## src/rtl/stack_flow_ctrl.sv

```systemverilog
`default_nettype none
// =============================================================================
// Module   : stack_flow_ctrl
// Brief    : CALL/RET/INT/RTI sequencer moving a 32-bit PC through a 16-bit
//            data-memory port. Optional macro STACK_FLOW_CCR_SAVE_EN adds CCR
//            push on INT and CCR pop on RTI.
// Revision : 1.0
// =============================================================================
module stack_flow_ctrl #(
    parameter int          ADDR_W     = 12,
    parameter logic [31:0] INT_VECTOR = 32'h0000_0000
) (
    input  logic              clk,
    input  logic              reset,
    input  logic              call_req,
    input  logic              ret_req,
    input  logic              rti_req,
    input  logic              int_req,
    input  logic [31:0]       pc_in,
    input  logic [15:0]       call_target,
    input  logic [31:0]       sp_in,
    input  logic [4:0]        ccr_in,
    input  logic [15:0]       mem_rdata,
    output logic              mem_en,
    output logic              mem_rw,
    output logic [ADDR_W-1:0] mem_addr,
    output logic [15:0]       mem_wdata,
    output logic              stall,
    output logic              pc_wr,
    output logic [31:0]       pc_out,
    output logic              sp_wr,
    output logic [31:0]       sp_out,
    output logic              ccr_wr,
    output logic [4:0]        ccr_out,
    output logic              busy
);

    typedef enum logic [3:0] {
        IDLE, PUSH_HI, PUSH_LO, PUSH_CCR, POP_CCR, POP_LO, POP_HI, CAPT, FINISH
    } state_t;

    state_t      state;
    logic        pending;
    logic        is_int;
    logic [31:0] sp_lat;
    logic [15:0] pc_lo_lat;
    logic [15:0] tgt_lat;
    logic [15:0] lo_cap;

    logic int_any;
    logic any_req;
    assign int_any = int_req | pending;
    assign any_req = int_any | rti_req | ret_req | call_req;

    assign busy  = (state != IDLE);
    assign stall = busy | ((state == IDLE) & any_req);

    // Address offsets are taken on the low bits only; modular arithmetic keeps them exact.
    logic [ADDR_W-1:0] a_in, a_in_p1, a_lat_m1, a_lat_p2;
    assign a_in     = sp_in[ADDR_W-1:0];
    assign a_in_p1  = a_in + ADDR_W'(1);
    assign a_lat_m1 = sp_lat[ADDR_W-1:0] - ADDR_W'(1);
    assign a_lat_p2 = sp_lat[ADDR_W-1:0] + ADDR_W'(2);

    logic [31:0] push_pc;
    assign push_pc = is_int ? INT_VECTOR : {16'h0000, tgt_lat};

`ifdef STACK_FLOW_CCR_SAVE_EN
    logic              is_rti;
    logic [4:0]        ccr_lat;
    logic [4:0]        ccr_cap;
    logic [ADDR_W-1:0] a_lat_m2, a_lat_p3;
    assign a_lat_m2 = sp_lat[ADDR_W-1:0] - ADDR_W'(2);
    assign a_lat_p3 = sp_lat[ADDR_W-1:0] + ADDR_W'(3);
`else
    logic unused_ccr;
    assign unused_ccr = ^ccr_in;
    assign ccr_wr     = 1'b0;
    assign ccr_out    = 5'd0;
`endif

    always_ff @(posedge clk) begin
        if (reset) begin
            state     <= IDLE;
            pending   <= 1'b0;
            is_int    <= 1'b0;
            sp_lat    <= '0;
            pc_lo_lat <= '0;
            tgt_lat   <= '0;
            lo_cap    <= '0;
            mem_en    <= 1'b0;
            mem_rw    <= 1'b0;
            mem_addr  <= '0;
            mem_wdata <= '0;
            pc_wr     <= 1'b0;
            pc_out    <= '0;
            sp_wr     <= 1'b0;
            sp_out    <= '0;
`ifdef STACK_FLOW_CCR_SAVE_EN
            is_rti    <= 1'b0;
            ccr_lat   <= '0;
            ccr_cap   <= '0;
            ccr_wr    <= 1'b0;
            ccr_out   <= '0;
`endif
        end else begin
            mem_en    <= 1'b0;
            mem_rw    <= 1'b0;
            mem_addr  <= '0;
            mem_wdata <= '0;
            pc_wr     <= 1'b0;
            pc_out    <= '0;
            sp_wr     <= 1'b0;
            sp_out    <= '0;
`ifdef STACK_FLOW_CCR_SAVE_EN
            ccr_wr    <= 1'b0;
            ccr_out   <= '0;
`endif
            if (int_req) pending <= 1'b1;

            case (state)
                IDLE: if (any_req) begin
                    sp_lat    <= sp_in;
                    pc_lo_lat <= pc_in[15:0];
                    tgt_lat   <= call_target;
                    pending   <= 1'b0;
                    is_int    <= int_any;
                    mem_en    <= 1'b1;
`ifdef STACK_FLOW_CCR_SAVE_EN
                    ccr_lat   <= ccr_in;
                    is_rti    <= rti_req & ~int_any;
`endif
                    if (int_any || !(rti_req || ret_req)) begin
                        state     <= PUSH_HI;
                        mem_rw    <= 1'b1;
                        mem_addr  <= a_in;
                        mem_wdata <= pc_in[31:16];
                    end else begin
                        mem_addr  <= a_in_p1;
`ifdef STACK_FLOW_CCR_SAVE_EN
                        state     <= rti_req ? POP_CCR : POP_LO;
`else
                        state     <= POP_LO;
`endif
                    end
                end
                PUSH_HI: begin
                    state     <= PUSH_LO;
                    mem_en    <= 1'b1;
                    mem_rw    <= 1'b1;
                    mem_addr  <= a_lat_m1;
                    mem_wdata <= pc_lo_lat;
                end
                PUSH_LO: begin
`ifdef STACK_FLOW_CCR_SAVE_EN
                    if (is_int) begin
                        state     <= PUSH_CCR;
                        mem_en    <= 1'b1;
                        mem_rw    <= 1'b1;
                        mem_addr  <= a_lat_m2;
                        mem_wdata <= {11'h000, ccr_lat};
                    end else begin
                        state  <= FINISH;
                        pc_wr  <= 1'b1;
                        pc_out <= push_pc;
                        sp_wr  <= 1'b1;
                        sp_out <= sp_lat - 32'd2;
                    end
`else
                    state  <= FINISH;
                    pc_wr  <= 1'b1;
                    pc_out <= push_pc;
                    sp_wr  <= 1'b1;
                    sp_out <= sp_lat - 32'd2;
`endif
                end
`ifdef STACK_FLOW_CCR_SAVE_EN
                PUSH_CCR: begin
                    state  <= FINISH;
                    pc_wr  <= 1'b1;
                    pc_out <= push_pc;
                    sp_wr  <= 1'b1;
                    sp_out <= sp_lat - 32'd3;
                end
                POP_CCR: begin
                    state    <= POP_LO;
                    mem_en   <= 1'b1;
                    mem_addr <= a_lat_p2;
                end
`endif
                POP_LO: begin
                    state    <= POP_HI;
                    mem_en   <= 1'b1;
`ifdef STACK_FLOW_CCR_SAVE_EN
                    // RTI: the CCR word read in POP_CCR arrives now.
                    if (is_rti) ccr_cap <= mem_rdata[4:0];
                    mem_addr <= is_rti ? a_lat_p3 : a_lat_p2;
`else
                    mem_addr <= a_lat_p2;
`endif
                end
                POP_HI: begin
                    state  <= CAPT;
                    lo_cap <= mem_rdata;
                end
                CAPT: begin
                    state  <= FINISH;
                    pc_wr  <= 1'b1;
                    pc_out <= {mem_rdata, lo_cap};
                    sp_wr  <= 1'b1;
`ifdef STACK_FLOW_CCR_SAVE_EN
                    sp_out  <= sp_lat + (is_rti ? 32'd3 : 32'd2);
                    ccr_wr  <= is_rti;
                    ccr_out <= is_rti ? ccr_cap : 5'd0;
`else
                    sp_out <= sp_lat + 32'd2;
`endif
                end
                FINISH:  state <= IDLE;
                default: state <= IDLE;
            endcase
        end
    end

endmodule
`default_nettype wire

```

## config.mk

```make
export PLATFORM = ihp-sg13g2
export DESIGN_NAME = stack_flow_ctrl
export DESIGN_NICKNAME = d
export VERILOG_FILES = /design/src/rtl/stack_flow_ctrl.sv
export SDC_FILE = /design/constraint.sdc
export NUM_CORES = 1
export LEC_CHECK = 0
export BUFFER_PORTS_ARGS = -buffer_cell sg13g2_buf_1
export CAP_MARGIN = 20
export CORE_MARGIN = 24
export CORE_UTILIZATION = 53
export DETAILED_ROUTE_END_ITERATION = 8
export HOLD_SLACK_MARGIN = 0.02
export PLACE_DENSITY_LB_ADDON = 0.08
export REMOVE_ABC_BUFFERS = 1
export SYNTH_ARGS = -nofsm -noshare
export SYNTH_HDL_FRONTEND = slang
export SYNTH_SLANG_ARGS = --single-unit
export TNS_END_PERCENT = 100
```

## constraint.sdc

```tcl
create_clock -name clk -period 1.6 [get_ports clk]
set_input_delay 0.16 -clock clk [delete_from_list [all_inputs] [get_ports clk]]
set_output_delay 0.16 -clock clk [all_outputs]
set_load 0.03 [all_outputs]
```

After elaboration in Yosys (flattened, before gate mapping):

Index checks and enable logic that the tools add are counted.

* output and inout port bits: 104
* word-level logic and storage cells: 60
* flip-flop bits (word level): 181
* bits of input ports: 107

* mux-type cells: 21
* bitwise operators: 6
* equal/unequal tests: 6
* reductions and logical operators: 8
* add/subtract/negate cells: 5

Operators with widths (number)
* case mux 32 bit (2 select lines): 2
* 2-to-1 mux 16 bit: 3
* case mux 12 bit (3 select lines): 1
* adder 32 x 2 -> 32 bit (second input constant): 1
* case mux 16 bit (2 select lines): 1
* subtractor 32 x 2 -> 32 bit (second input constant): 1
* 2-to-1 mux 12 bit: 2
* case mux 4 bit (5 select lines): 1
* adder 12 x 1 -> 12 bit (second input constant): 1
* adder 12 x 2 -> 12 bit (second input constant): 1
* == test 4 x 3 -> 1 bit (second input constant): 3
* subtractor 12 x 1 -> 12 bit (second input constant): 1
* 2-to-1 mux 1 bit: 7
* OR 1 bit: 5
* == test 4 x 1 -> 1 bit (second input constant): 1
* == test 4 x 2 -> 1 bit (second input constant): 1
* zero test 4 bit: 1
* 2-to-1 mux 4 bit: 1
* case mux 1 bit (2 select lines): 2
* nonzero test 4 bit: 1
* OR reduction 2 bit: 2
* 2-to-1 mux 3 bit: 1
* logical OR 1 bit: 2
* != test 2 bit (second input constant): 1
* 3 further kinds: 3

Longest topological paths before layout:

Gate-level depths: netlist of run 1.

* word-level depth: 6
* mapped depth: 9
* gate-level depth less buffers: 7

Worst setup path after synthesis of run 1:

OpenSTA, ideal clock, no wires.

* kind: reg2reg
* from: register sp_lat[1]
* to: register sp_out[28]
* required time: 1482 ps
* arrival: 1304 ps
* period minus slack after synthesis: 1422 ps
* buffers on the path: 3
* slack: 178 ps
* library setup time: 118 ps
* stages on the path, launching flop included: 10
* cells stage by stage: dfrbpq_1 buf_8 and4_1 buf_8 nand4_1 or4_1 buf_1 a21oi_1 or3_1 and3_1

* cells in the longest elaborated chain, start to end: 2
* elaborated cells on any way between the ends: 3
* classes of those cells: add/sub: 2; mux: 1

Ends and longest elaborated chain
* from (decl): line 45 `logic [31:0] sp_lat;`
* from (signal assigned): line 123 `sp_lat <= sp_in;`
* adder 32 x 2 -> 32 bit / subtractor 32 x 2 -> 32 bit (equally long branches): line 216, 174
* case mux 32 bit (2 select lines) (*): line 121 `case (state)`
* to (signal assigned): line 174 `sp_out <= sp_lat - 32'd2;`
* to (signal assigned): line 216 `sp_out <= sp_lat + 32'd2;`
* to (decl): line 32 `output logic [31:0] sp_out,`

Every way passes the cells marked *; elsewhere a longest branch is shown, timed or not.
A chain may end at the register's enable or synchronous reset.

Worst setup path after layout of run 1:

* from: input sp_in[2]
* to: register mem_addr[8]

* cells in the longest elaborated chain, start to end: 4

Ends and longest elaborated chain
* from (decl): line 21 `input logic [31:0] sp_in,`
* adder 12 x 1 -> 12 bit: line 61 `assign a_in_p1 = a_in + ADDR_W'(1);`
* 2-to-1 mux 12 bit: line 133 `if (int_any || !(rti_req || ret_req)) begin`
* 2-to-1 mux 12 bit: line 122 `IDLE: if (any_req) begin`
* case mux 12 bit (3 select lines): line 121
* to (signal assigned): line 136 `mem_addr <= a_in;`
* to (signal assigned): line 139 `mem_addr <= a_in_p1;`
* to (signal assigned): line 151 `mem_addr <= a_lat_m1;`
* to (decl): line 26 `output logic [ADDR_W-1:0] mem_addr,`

Every way passes these cells.

==> results of run 1 <==
-- per-layer routing --
layer	routed length, um	vias to the layer above	global-route usage [%]
Metal5	1	-	0
Metal4	1460	2	0.0537
Metal3	16300	250	15.4
Metal2	20600	3744	26.8
Metal1	-	4421	-
-- final timing paths --
check	slack [ns]	startpoint	endpoint	cells after the start
worst max-delay path	0.09	sp_in[2]	mem_addr[8]	8
worst min register to register	0.30	pc_lo_lat[13]	pc_lo_lat[13]	2
worst max register to register	0.11	sp_lat[1]	sp_out[28]	8
worst min-delay path	0.05	sp_in[6]	sp_lat[6]	3
-- synthesized netlist by cell type --
| cell type | number |
|---|---|
| or4_1 | 7 |
| a21o_1 | 3 |
| tielo | 1 |
| nand4_1 | 20 |
| tiehi | 1 |
| inv_1 | 15 |
| o21ai_1 | 19 |
| buf_8 | 3 |
| or3_1 | 5 |
| and3_1 | 6 |
| nand2_1 | 191 |
| nand3b_1 | 4 |
| mux4_1 | 2 |
| dfrbpq_1 | 181 |
| nor3_1 | 22 |
| nand2b_1 | 17 |
| nor3_2 | 4 |
| a22oi_1 | 50 |
| nor2_1 | 93 |
| buf_1 | 79 |
| nor2_2 | 1 |
| buf_4 | 1 |
| and4_1 | 12 |
| a221oi_1 | 9 |
| nor2b_1 | 4 |
| xnor2_1 | 24 |
| nor4_2 | 3 |
| buf_2 | 18 |
| xor2_1 | 16 |
| mux2_1 | 3 |
| and2_1 | 29 |
| nor4_1 | 14 |
| or2_1 | 9 |
| nand3_1 | 17 |
| a21oi_1 | 101 |
-- flip-flops by register name, indices dropped and copies added, names as in the netlist, 4 cells and up --
name and count:
mem_addr 12, tgt_lat 16, pc_lo_lat 16, sp_out 32
pc_out 32, state 4, lo_cap 16, sp_lat 32
mem_wdata 16
-- stage by stage --
stage	hold slack [ns]	cell area, um2	power [W]
floorplan	0.213	16700	0.00834
global placement	0.287	19300	0.00920
detailed placement	0.291	19300	0.00923
CTS	0.0229	22400	0.0138
global route	0.0412	22400	0.0143
finish	0.0450	22400	0.0138
-- area by class of cell --
cell class              count  area [um2]
clock buffers              49        1500
clock inverters            11        59.9
fillers                  1293        7290
inverters                  15        81.6
multi-input cells         685        6480
flip-flops and latches    181        8870
tie cells                 187        1360
repair buffers            427        4080
-- tightest hold or removal path, cell delays in order --
cell,delay [ns]
buf_1,0.10
nand2_1,0.06
a21oi_1,0.06
-- power by group --
| group | internal [W] | total, W | switching, W |
|---|---|---|---|
| sequential | 0.00672 | 0.00691 | 0.000189 |
| combinational | 0.000988 | 0.00248 | 0.00149 |
| clock | 0.00299 | 0.00442 | 0.00143 |
-- timing repair --
item | 4_1_cts | 5_1_grt
endpoints found under the hold margin | 109 | 0
setup buffers | 0 | 3
hold buffers | 93 | 0
resized for setup | 0 | 5
endpoints found under the setup margin | 0 | 19
-- logic make-up (layout without fill, tap and decap cells) --
group,count (synthesis),after routing,share of synthesized area [%]
AND/OR/NAND/NOR,458,458,24.2
XOR/XNOR,40,40,3.58
multiplexers,5,5,0.805
flip-flops,181,181,54.7
buffers and inverters,116,502,5.57
other,2,187,0.0895
AO/OA/AOI/OAI,182,182,11.1
-- cells in the final DEF, fill, tap and decap left out, drive strengths merged, types with 19 or more instances in the layout --
cell type | synthesis | routed
buf | 101 | 383
dfrbpq | 181 | 181
nor2 | 94 | 94
xnor2 | 24 | 24
a22oi | 50 | 50
nand2 | 191 | 191
inv | 15 | 26
nor3 | 26 | 26
dlygate4sd3 | 0 | 93
o21ai | 19 | 19
tiehi | 1 | 181
nand4 | 20 | 20
a21oi | 101 | 101
and2 | 29 | 29
==> impl_metrics.env, run 1 <==
export IMPL_status="complete, but fails checks"
export IMPL_violations="fanout limit"
export IMPL_drv_cap=0
export IMPL_cp_top_family="simple AND/OR/NAND/NOR gates"
export IMPL_clock_skew_ns=0.00773
export IMPL_nNetsFinal=1653
export IMPL_crit_required_ns=1.85
export IMPL_yosys_top_cells_area="dfrbpq_1 55%, nand2_1 8.5%, a21oi_1 5.6%"
export IMPL_cts_root_buf="buf_8"
export IMPL_gr_total_overflow=0
export IMPL_cp_common_cell="nand4_1"
export IMPL_clkLatencyLatePin_ns=0.37
export IMPL_nWellTaps=0
export IMPL_cts_sinks=181
export IMPL_num_rows=45
export IMPL_viasPerCell=5.41
export IMPL_grt_pass1_vias=8524
export IMPL_timing_worst_setup_path_type="in2reg"
export IMPL_antenna_found_initial=0
export IMPL_cpPeakStageDelay_ns=0.36
export IMPL_setup_viol=0
export IMPL_crit_fanout=6
export IMPL_max_clock_path_buffers=3
export IMPL_setup_ws_ns=0.0950
export IMPL_drv_fanout=1
export IMPL_yosysWarnings=1
export IMPL_synthesis_instances=984
export IMPL_pin_count=211
export IMPL_tightest_slew_ns=0.439
export IMPL_firstDrtPassIters=5
export IMPL_drive_gt1_share_pct=5.21
export IMPL_end_kind="flip-flop"
export IMPL_core_mm2=0.0297
export IMPL_ys_types=35
export IMPL_path_buf_inv=2
export IMPL_ys_seq_area_share_pct=54.7
export IMPL_synth_area_mm2=0.0162
export IMPL_cts_tree="done"
export IMPL_die_x_um=223
export IMPL_die_h_um=223
export IMPL_hold_path_class="in2reg"
export IMPL_stdcell_count=1555
export IMPL_grt_pass1_wl_um=58400
export IMPL_slew_headroom_pct=82.5
export IMPL_grt_usage_pct=10.3
export IMPL_drt_iter0_markers=461
export IMPL_crit_chain="dlygate4sd3_1 -> buf_1 -> nand4_1 -> nor4_2 -> nand4_1 -> xnor2_1 -> a221oi_1 -> nor2_1"
export IMPL_finalMaxSlewViolations=0
export IMPL_ant_nets=0
export IMPL_ir_drop_v=0.00769
export IMPL_fin_crit_sh_pct=94.1
export IMPL_syn_to_final_growth_pct=38.2
export IMPL_timing_hold_violations_final=0
export IMPL_cp_slowest_cell="dlygate4sd3_1"
export IMPL_cp_start_kind="input port"
export IMPL_avgSynthCellArea_um2=16.5
export IMPL_wl_per_cell_um=24.7
export IMPL_setup_tns_final_ns=0
export IMPL_diodes=0
export IMPL_yosysTopAreaCell="dfrbpq_1"
export IMPL_clkTransAtPathRegs_ns=0.03
export IMPL_grt_max_degree=17
export IMPL_synth_top_area_share_pct=54.7
export IMPL_place_gp_congestion=0.554
export IMPL_worst_ep_arrival_time_ns=1.75
export IMPL_power_density_mw_per_mm2=616
export IMPL_vias=8417
export IMPL_place_ws_ns=0.0512
export IMPL_drcViolationCount=0
export IMPL_dp_hpwl_um=28300
export IMPL_leakagePower_nw=609
export IMPL_start_util_pct=54.6
export IMPL_cts_buffers=49
export IMPL_ys_ff_latch=181
export IMPL_rsz0062_at_grt="false"
export IMPL_wl_um=38400
export IMPL_max_freq_mhz=664
export IMPL_io_buffers=199
export IMPL_die_area_mm2=0.0497
export IMPL_final_util_pct=75.5
export IMPL_h_tree_depth=5
export IMPL_dpl_cell_count=1399
export IMPL_finalCriticalPeriod_ns=1.51
Note: power is estimated with default switching activity, not from simulation.
==> run 2, diff against run 1 <==
--- a/config.mk
+++ b/config.mk
@@ -5,6 +5,7 @@
 export SDC_FILE = /design/constraint.sdc
 export NUM_CORES = 1
 export LEC_CHECK = 0
+export ABC_AREA = 1
 export BUFFER_PORTS_ARGS = -buffer_cell sg13g2_buf_1
 export CAP_MARGIN = 20
 export CORE_MARGIN = 24
==> run 2 against run 1 <==
Against the previous run: combinational power rose by 35%; the run ends with fanout limit, setup timing unresolved; critical endpoint is now sp_out[31]; clock power barely moved; first-iteration DRC count fell by 17%; global-route usage fell by 0.16 points; synthesized area fell by 1.3%; routed wire length fell by 2.6%; total power rose by 7.8%; largest cell class unchanged; clock skew fell by 0.0018 ns; sequential share of layout area fell by 1.5 points; fmax fell by 19%; via count rose by 2.4%.
==> impl_metrics.env, run 2 <==
export IMPL_yosysMostFrequentCell="dfrbpq_1"
export IMPL_power_density_mw_per_mm2=638
export IMPL_timing_hold_violations_final=0
export IMPL_drcViolationCount=0
export IMPL_yosys_most_used_dff="dfrbpq_1"
export IMPL_crit_required_ns=1.86
export IMPL_clkLatencyLatePin_ns=0.37
export IMPL_dp_hpwl_um=27600
export IMPL_tightest_slew_ns=0.352
export IMPL_yosysWarnings=1
export IMPL_rsz0062_at_grt="true"
export IMPL_grt_pass1_vias=8668
export IMPL_reg2reg_to="sp_out[31]"
export IMPL_clkTransAtPathRegs_ns=0.03
export IMPL_firstDrtPassIters=4
export IMPL_rrSetupSlack_ns=-0.27
export IMPL_cp_start_kind="flip-flop"
export IMPL_clockPowerShare_pct=29.8
export IMPL_synth_top_area_share_pct=55.3
export IMPL_io_buffers=199
export IMPL_grt_max_degree=17
export IMPL_crit_fanout=4
export IMPL_max_freq_mhz=536
export IMPL_worst_ep_arrival_time_ns=2.12
export IMPL_vias=8617
export IMPL_cp_depth=25
export IMPL_violations="fanout limit, setup timing"
export IMPL_whs_ns=0.0307
export IMPL_place_gp_congestion=0.559
export IMPL_gr_total_overflow=0
export IMPL_hold_path_class="in2reg"
export IMPL_top_regs="pc_out (32), sp_lat (32), sp_out (32)"
export IMPL_diodes=0
export IMPL_syn_to_final_growth_pct=45.6
export IMPL_pwr_share_seq_pct=47.7
export IMPL_wl_um=37400
export IMPL_synthesis_instances=997
export IMPL_timing_worst_setup_path_type="reg2reg"
export IMPL_crit_start="state[3]"
export IMPL_die_h_um=222
export IMPL_drv_cap=0
export IMPL_wl_per_cell_um=21.9
export IMPL_die_x_um=222
export IMPL_drive_gt1_share_pct=9.95
export IMPL_cts_buffers=49
export IMPL_antenna_found_initial=0
export IMPL_grt_pass1_wl_um=57600
export IMPL_num_rows=45
export IMPL_synth_area_mm2=0.0160
export IMPL_fin_crit_sh_pct=117
export IMPL_synth_commonest_cells="181 x dfrbpq_1, 131 x inv_1, 128 x a21oi_1"
export IMPL_status="complete, but fails checks"
export IMPL_leakagePower_nw=563
export IMPL_avgSynthCellArea_um2=16.1
export IMPL_die_area_mm2=0.0492
export IMPL_cp_top_family="simple AND/OR/NAND/NOR gates"
export IMPL_layout_common_cells="415 x buf_1, 181 x tiehi, 176 x dfrbpq_1"
export IMPL_ys_types=31
export IMPL_max_clock_path_buffers=3
export IMPL_finalMaxSlewViolations=0
export IMPL_ys_ff_latch=181
export IMPL_finalCriticalPeriod_ns=1.87
export IMPL_setup_ws_ns=-0.265
export IMPL_cts_root_buf="buf_8"
export IMPL_pin_count=211
export IMPL_reg2reg_depth=25
export IMPL_cp_endpoint="sp_out[31]"
export IMPL_internal_power_w=0.0113
export IMPL_yosysTopAreaCell="dfrbpq_1"
export IMPL_viasPerCell=5.05
export IMPL_setup_viol=22
export IMPL_ant_nets=0
export IMPL_drt_iter0_markers=381
export IMPL_cp_common_cell="nand2_2"
export IMPL_power_share_switching_pct=24.3
export IMPL_layout_commonest_cell="buf_1"
export IMPL_power_frac_comb_pct=22.5
export IMPL_cts_sinks=181
export IMPL_cts_tree="done"
export IMPL_clock_skew_ns=0.00594
export IMPL_start_util_pct=54.2
export IMPL_slew_headroom_pct=86.0
export IMPL_ys_seq_area_share_pct=55.3
export IMPL_drv_fanout=1
export IMPL_yosys_top_cells_area="dfrbpq_1 55%, a21oi_1 7.2%, o21ai_1 6.1%"
export IMPL_path_buf_inv=2
export IMPL_cpPeakStageDelay_ns=0.18
export IMPL_r2r_start="state[3]"
export IMPL_grt_usage_pct=10.1
export IMPL_h_tree_depth=5
export IMPL_postPlaceCellArea_mm2=0.0198
export IMPL_ir_drop_v=0.0106
export IMPL_cp_slowest_cell="dfrbpq_2"
export IMPL_core_mm2=0.0296
export IMPL_stdcell_area_mm2=0.0233
export IMPL_nNetsFinal=1806
export IMPL_end_kind="flip-flop"
export IMPL_p_switching_w=0.00362
export IMPL_nWellTaps=0
-- run 2: cell types whose count changed after synthesis, sizes merged, moves of 16 or more --
cell,delta
a21oi,+29
and2,-22
buf,-38
inv,+129
nand2,-111
nand2b,-16
nand4,-20
nor2,+21
nor4,-17
o21ai,+88
xnor2,+28
-- run 2: final cells by class --
type	instances	area [um2]
Sequential cell	181	8880
Inverter	144	836
Clock inverter	11	59.9
Fill cell	1222	6230
Multi-Input combinational cell	606	5910
Timing Repair Buffer	530	4790
Clock buffer	49	1500
Tie cell	187	1360
-- run 2: cell families (layout without fill, tap and decap cells) --
logic type / Yosys count / after routing / share of synthesized area [%]
AOI/OAI and AO/OA: 285 / 285 / 16.8
and+or+nand+nor: 265 / 265 / 14.1
buffers and inverters: 208 / 734 / 8.53
DFF: 181 / 181 / 55.3
xor gates and xnor gates: 56 / 56 / 5.07
other: 2 / 187 / 0.0906
-- run 2: power by group through the flow --
stage	combinational [W]	clock (W)	sequential, W
2_1_floorplan	0.00182	0	0.00726
6_report	0.00335	0.00443	0.00710
5_1_grt	0.00371	0.00468	0.00714
4_1_cts	0.00320	0.00448	0.00710
3_5_place_dp	0.00295	0	0.00715
3_3_place_gp	0.00290	0	0.00713
-- run 2: worst min-delay path by stage --
stage                 from           to  slack, ns  depth (start not counted)
2_1_floorplan        reset       mem_en       0.21                          1
3_3_place_gp   tgt_lat[11]  tgt_lat[11]       0.28                          2
4_1_cts          sp_in[26]   sp_lat[26]       0.02                          3
5_1_grt          sp_in[26]   sp_lat[26]       0.02                          3
3_5_place_dp    tgt_lat[2]   tgt_lat[2]       0.28                          2
6_report         sp_in[12]   sp_lat[12]       0.03                          3
-- run 2: worst reg2reg max path, delay by kind of cell (launching register included) --
family,cells,stage delay (ns)
AND/OR/NAND/NOR,23,1.41
flip-flops,1,0.18
buffers and inverters,2,0.16
-- run 2: what timing repair did --
item                       4_1_cts  5_1_grt
setup endpoints to repair       20       36
setup buffers                   41       28
resized for setup                9       47
hold buffers                    88        0
hold endpoints to repair       106        0
pin swaps                        2       28
-- run 2: per-stage QoR --
stage,utilization (%),std cells,worst slack (ns),TNS [ns],power (W)
5_1_grt,78.9,1708,-0.407,-5.93,0.0155
2_1_floorplan,-,1118,-2.24,-238.51,0.00908
3_3_place_gp,67.1,1519,-0.211,-2.03,0.0100
3_5_place_dp,67.1,1519,-0.292,-3.17,0.0101
6_report,78.9,1708,-0.265,-2.71,0.0149
4_1_cts,77.9,1687,-0.210,-1.86,0.0148
-- run 2: metal layers --
| metal | global-route usage [%] | share of wire, % | vias to the layer above | wire length [um] |
|---|---|---|---|---|
| Metal5 | 0 | 0 | - | 0 |
| Metal4 | 0.369 | 3.9 | 0 | 1470 |
| Metal3 | 14.8 | 40 | 224 | 14900 |
| Metal2 | 26.6 | 56 | 3782 | 21000 |
| Metal1 | - | - | 4611 | - |
==> run 3, diff against run 2 <==
--- a/config.mk
+++ b/config.mk
@@ -9,9 +9,10 @@
 export BUFFER_PORTS_ARGS = -buffer_cell sg13g2_buf_1
 export CAP_MARGIN = 20
 export CORE_MARGIN = 24
-export CORE_UTILIZATION = 53
+export CORE_UTILIZATION = 50
 export DETAILED_ROUTE_END_ITERATION = 8
 export HOLD_SLACK_MARGIN = 0.02
+export MAX_ROUTING_LAYER = Metal4
 export PLACE_DENSITY_LB_ADDON = 0.08
 export REMOVE_ABC_BUFFERS = 1
 export SYNTH_ARGS = -nofsm -noshare
==> constraint.sdc (replaced) <==
create_clock -name clk -period 1.65 [get_ports clk]
set_input_delay 0.165 -clock clk [delete_from_list [all_inputs] [get_ports clk]]
set_output_delay 0.165 -clock clk [all_outputs]
set_load 0.03 [all_outputs]
==> run 3 against run 2 <==
Against the previous run: the run still ends with fanout limit, setup timing unresolved; worst setup slack improved by 0.062 ns; die area up 4.7%; clock-buffer cell count did not move; global-route usage grew 3.1 points.
==> impl_metrics.env, run 3 (synthesis gave the netlist of run 2 again) <==
export IMPL_status="complete, but fails checks"
export IMPL_violations="fanout limit, setup timing"
export IMPL_wl_per_cell_um=21.9
export IMPL_grt_max_degree=17
export IMPL_viasPerCell=4.99
export IMPL_finalMaxSlewViolations=0
export IMPL_setup_viol=12
export IMPL_multi_input_area_mm2=0.00589
export IMPL_grt_pass1_wl_um=57400
export IMPL_layout_common_cells="393 x buf_1, 181 x tiehi, 177 x dfrbpq_1"
export IMPL_core_mm2=0.0310
export IMPL_seq_area_mm2=0.00887
export IMPL_ant_nets=0
export IMPL_power_density_mw_per_mm2=622
export IMPL_max_clock_path_buffers=3
export IMPL_antenna_found_initial=0
export IMPL_nNetsFinal=1778
export IMPL_drcViolationCount=0
export IMPL_slew_headroom_pct=88.5
export IMPL_leakagePower_nw=663
export IMPL_vias=8388
export IMPL_firstDrtPassIters=5
export IMPL_num_rows=46
export IMPL_nWellTaps=0
export IMPL_dpl_cell_count=1519
export IMPL_cp_slowest_cell="dfrbpq_2"
export IMPL_layout_commonest_cell="buf_1"
export IMPL_end_kind="flip-flop"
export IMPL_place_ws_ns=-0.217
export IMPL_cp_common_cell="nand2_2"
export IMPL_max_freq_mhz=540
export IMPL_finalCriticalPeriod_ns=1.85
export IMPL_die_x_um=227
export IMPL_top_regs="pc_out (32), sp_lat (32), sp_out (32)"
export IMPL_ir_drop_v=0.00705
export IMPL_wl_um=36700
export IMPL_die_h_um=227
export IMPL_io_buffers=199
export IMPL_grt_pass1_vias=8790
export IMPL_drive_gt1_share_pct=9.11
export IMPL_diodes=0
export IMPL_crit_fanout=7
export IMPL_cts_root_buf="buf_8"
export IMPL_h_tree_depth=5
export IMPL_clock_skew_ns=0.00548
export IMPL_die_area_mm2=0.0515
export IMPL_setup_ws_ns=-0.203
export IMPL_hold_path_class="in2reg"
export IMPL_gr_total_overflow=0
export IMPL_rsz0062_at_grt="true"
export IMPL_drt_iter0_markers=397
export IMPL_timing_worst_setup_path_type="reg2reg"
export IMPL_drv_cap=0
export IMPL_cts_tree="done"
export IMPL_fin_crit_sh_pct=112
export IMPL_drv_fanout=1
export IMPL_pin_count=211
export IMPL_stdcell_count=1680
export IMPL_path_buf_inv=2
export IMPL_cp_start_kind="flip-flop"
export IMPL_cts_sinks=181
export IMPL_worst_ep_arrival_time_ns=2.11
export IMPL_place_gp_congestion=0.686
export IMPL_clkTransAtPathRegs_ns=0.03
export IMPL_cts_buffers=49
export IMPL_crit_required_ns=1.91
export IMPL_grt_usage_pct=13.2
export IMPL_timing_hold_violations_final=0
export IMPL_fill_cells=1381
export IMPL_cpPeakStageDelay_ns=0.19
export IMPL_cp_top_family="simple AND/OR/NAND/NOR gates"
export IMPL_syn_to_final_growth_pct=43.9
export IMPL_clkLatencyLatePin_ns=0.37
export IMPL_tightest_slew_ns=0.289
export IMPL_dp_hpwl_um=27900
export IMPL_start_util_pct=51.6
run 3: cell type report:
cell class	count	share of cell area [%]
Clock buffer	49	6.52
Inverter	144	3.54
Timing Repair Buffer	502	19.8
Tie cell	187	5.89
Multi-Input combinational cell	606	25.5
Clock inverter	11	0.260
Sequential cell	181	38.5
run 3: repair_timing:
item                                    4_1_cts  5_1_grt
gates resized for setup                      11       33
hold endpoints to repair                    101        1
hold buffers                                 86        1
pin swaps                                     5       10
setup buffers                                 7       11
endpoints found under the setup margin       15       32
run 3: path summary, 6_finish.rpt:
kind / cells after the start / slack (ns) / end / start
hold / removal: 3 / 0.02 / sp_lat[26] / sp_in[26]
hold reg to reg: 2 / 0.29 / lo_cap[5] / lo_cap[5]
setup / recovery: 25 / -0.20 / sp_out[30] / state[3]
setup reg to reg: 25 / -0.20 / sp_out[30] / state[3]
run 3: through the flow:
stage               utilization (%)  cell area (um2)  hold WS, ns  setup TNS, ns  power [W]
finish                         74.3            23100       0.0234          -1.28     0.0143
global route                   74.3            23100       0.0209          -3.81     0.0150
CTS                            73.6            22900       0.0207          -1.19     0.0143
global placement               63.7            19800        0.276          -1.13    0.00975
floorplan                         -            16800        0.218        -230.49    0.00880
detailed placement             63.7            19800        0.280          -1.75    0.00980
run 3: report_power, final:
group          internal (W)  total (W)  switching, W
clock               0.00290    0.00429       0.00140
sequential          0.00669    0.00688      0.000189
combinational       0.00128    0.00316       0.00188
total                0.0109     0.0143       0.00347
run 3: per-layer routing:
metal   track usage (%)  wire [um]  vias up
Metal2             24.6      20500     3623
Metal4            0.179       1110        0
Metal5                -          0        -
Metal1                -          -     4571
Metal3             14.6      15100      194
run 3: worst min-delay path, cell delays in order:
cell	delay (ns)
buf_1	0.06
o21ai_1	0.10
a21oi_1	0.04
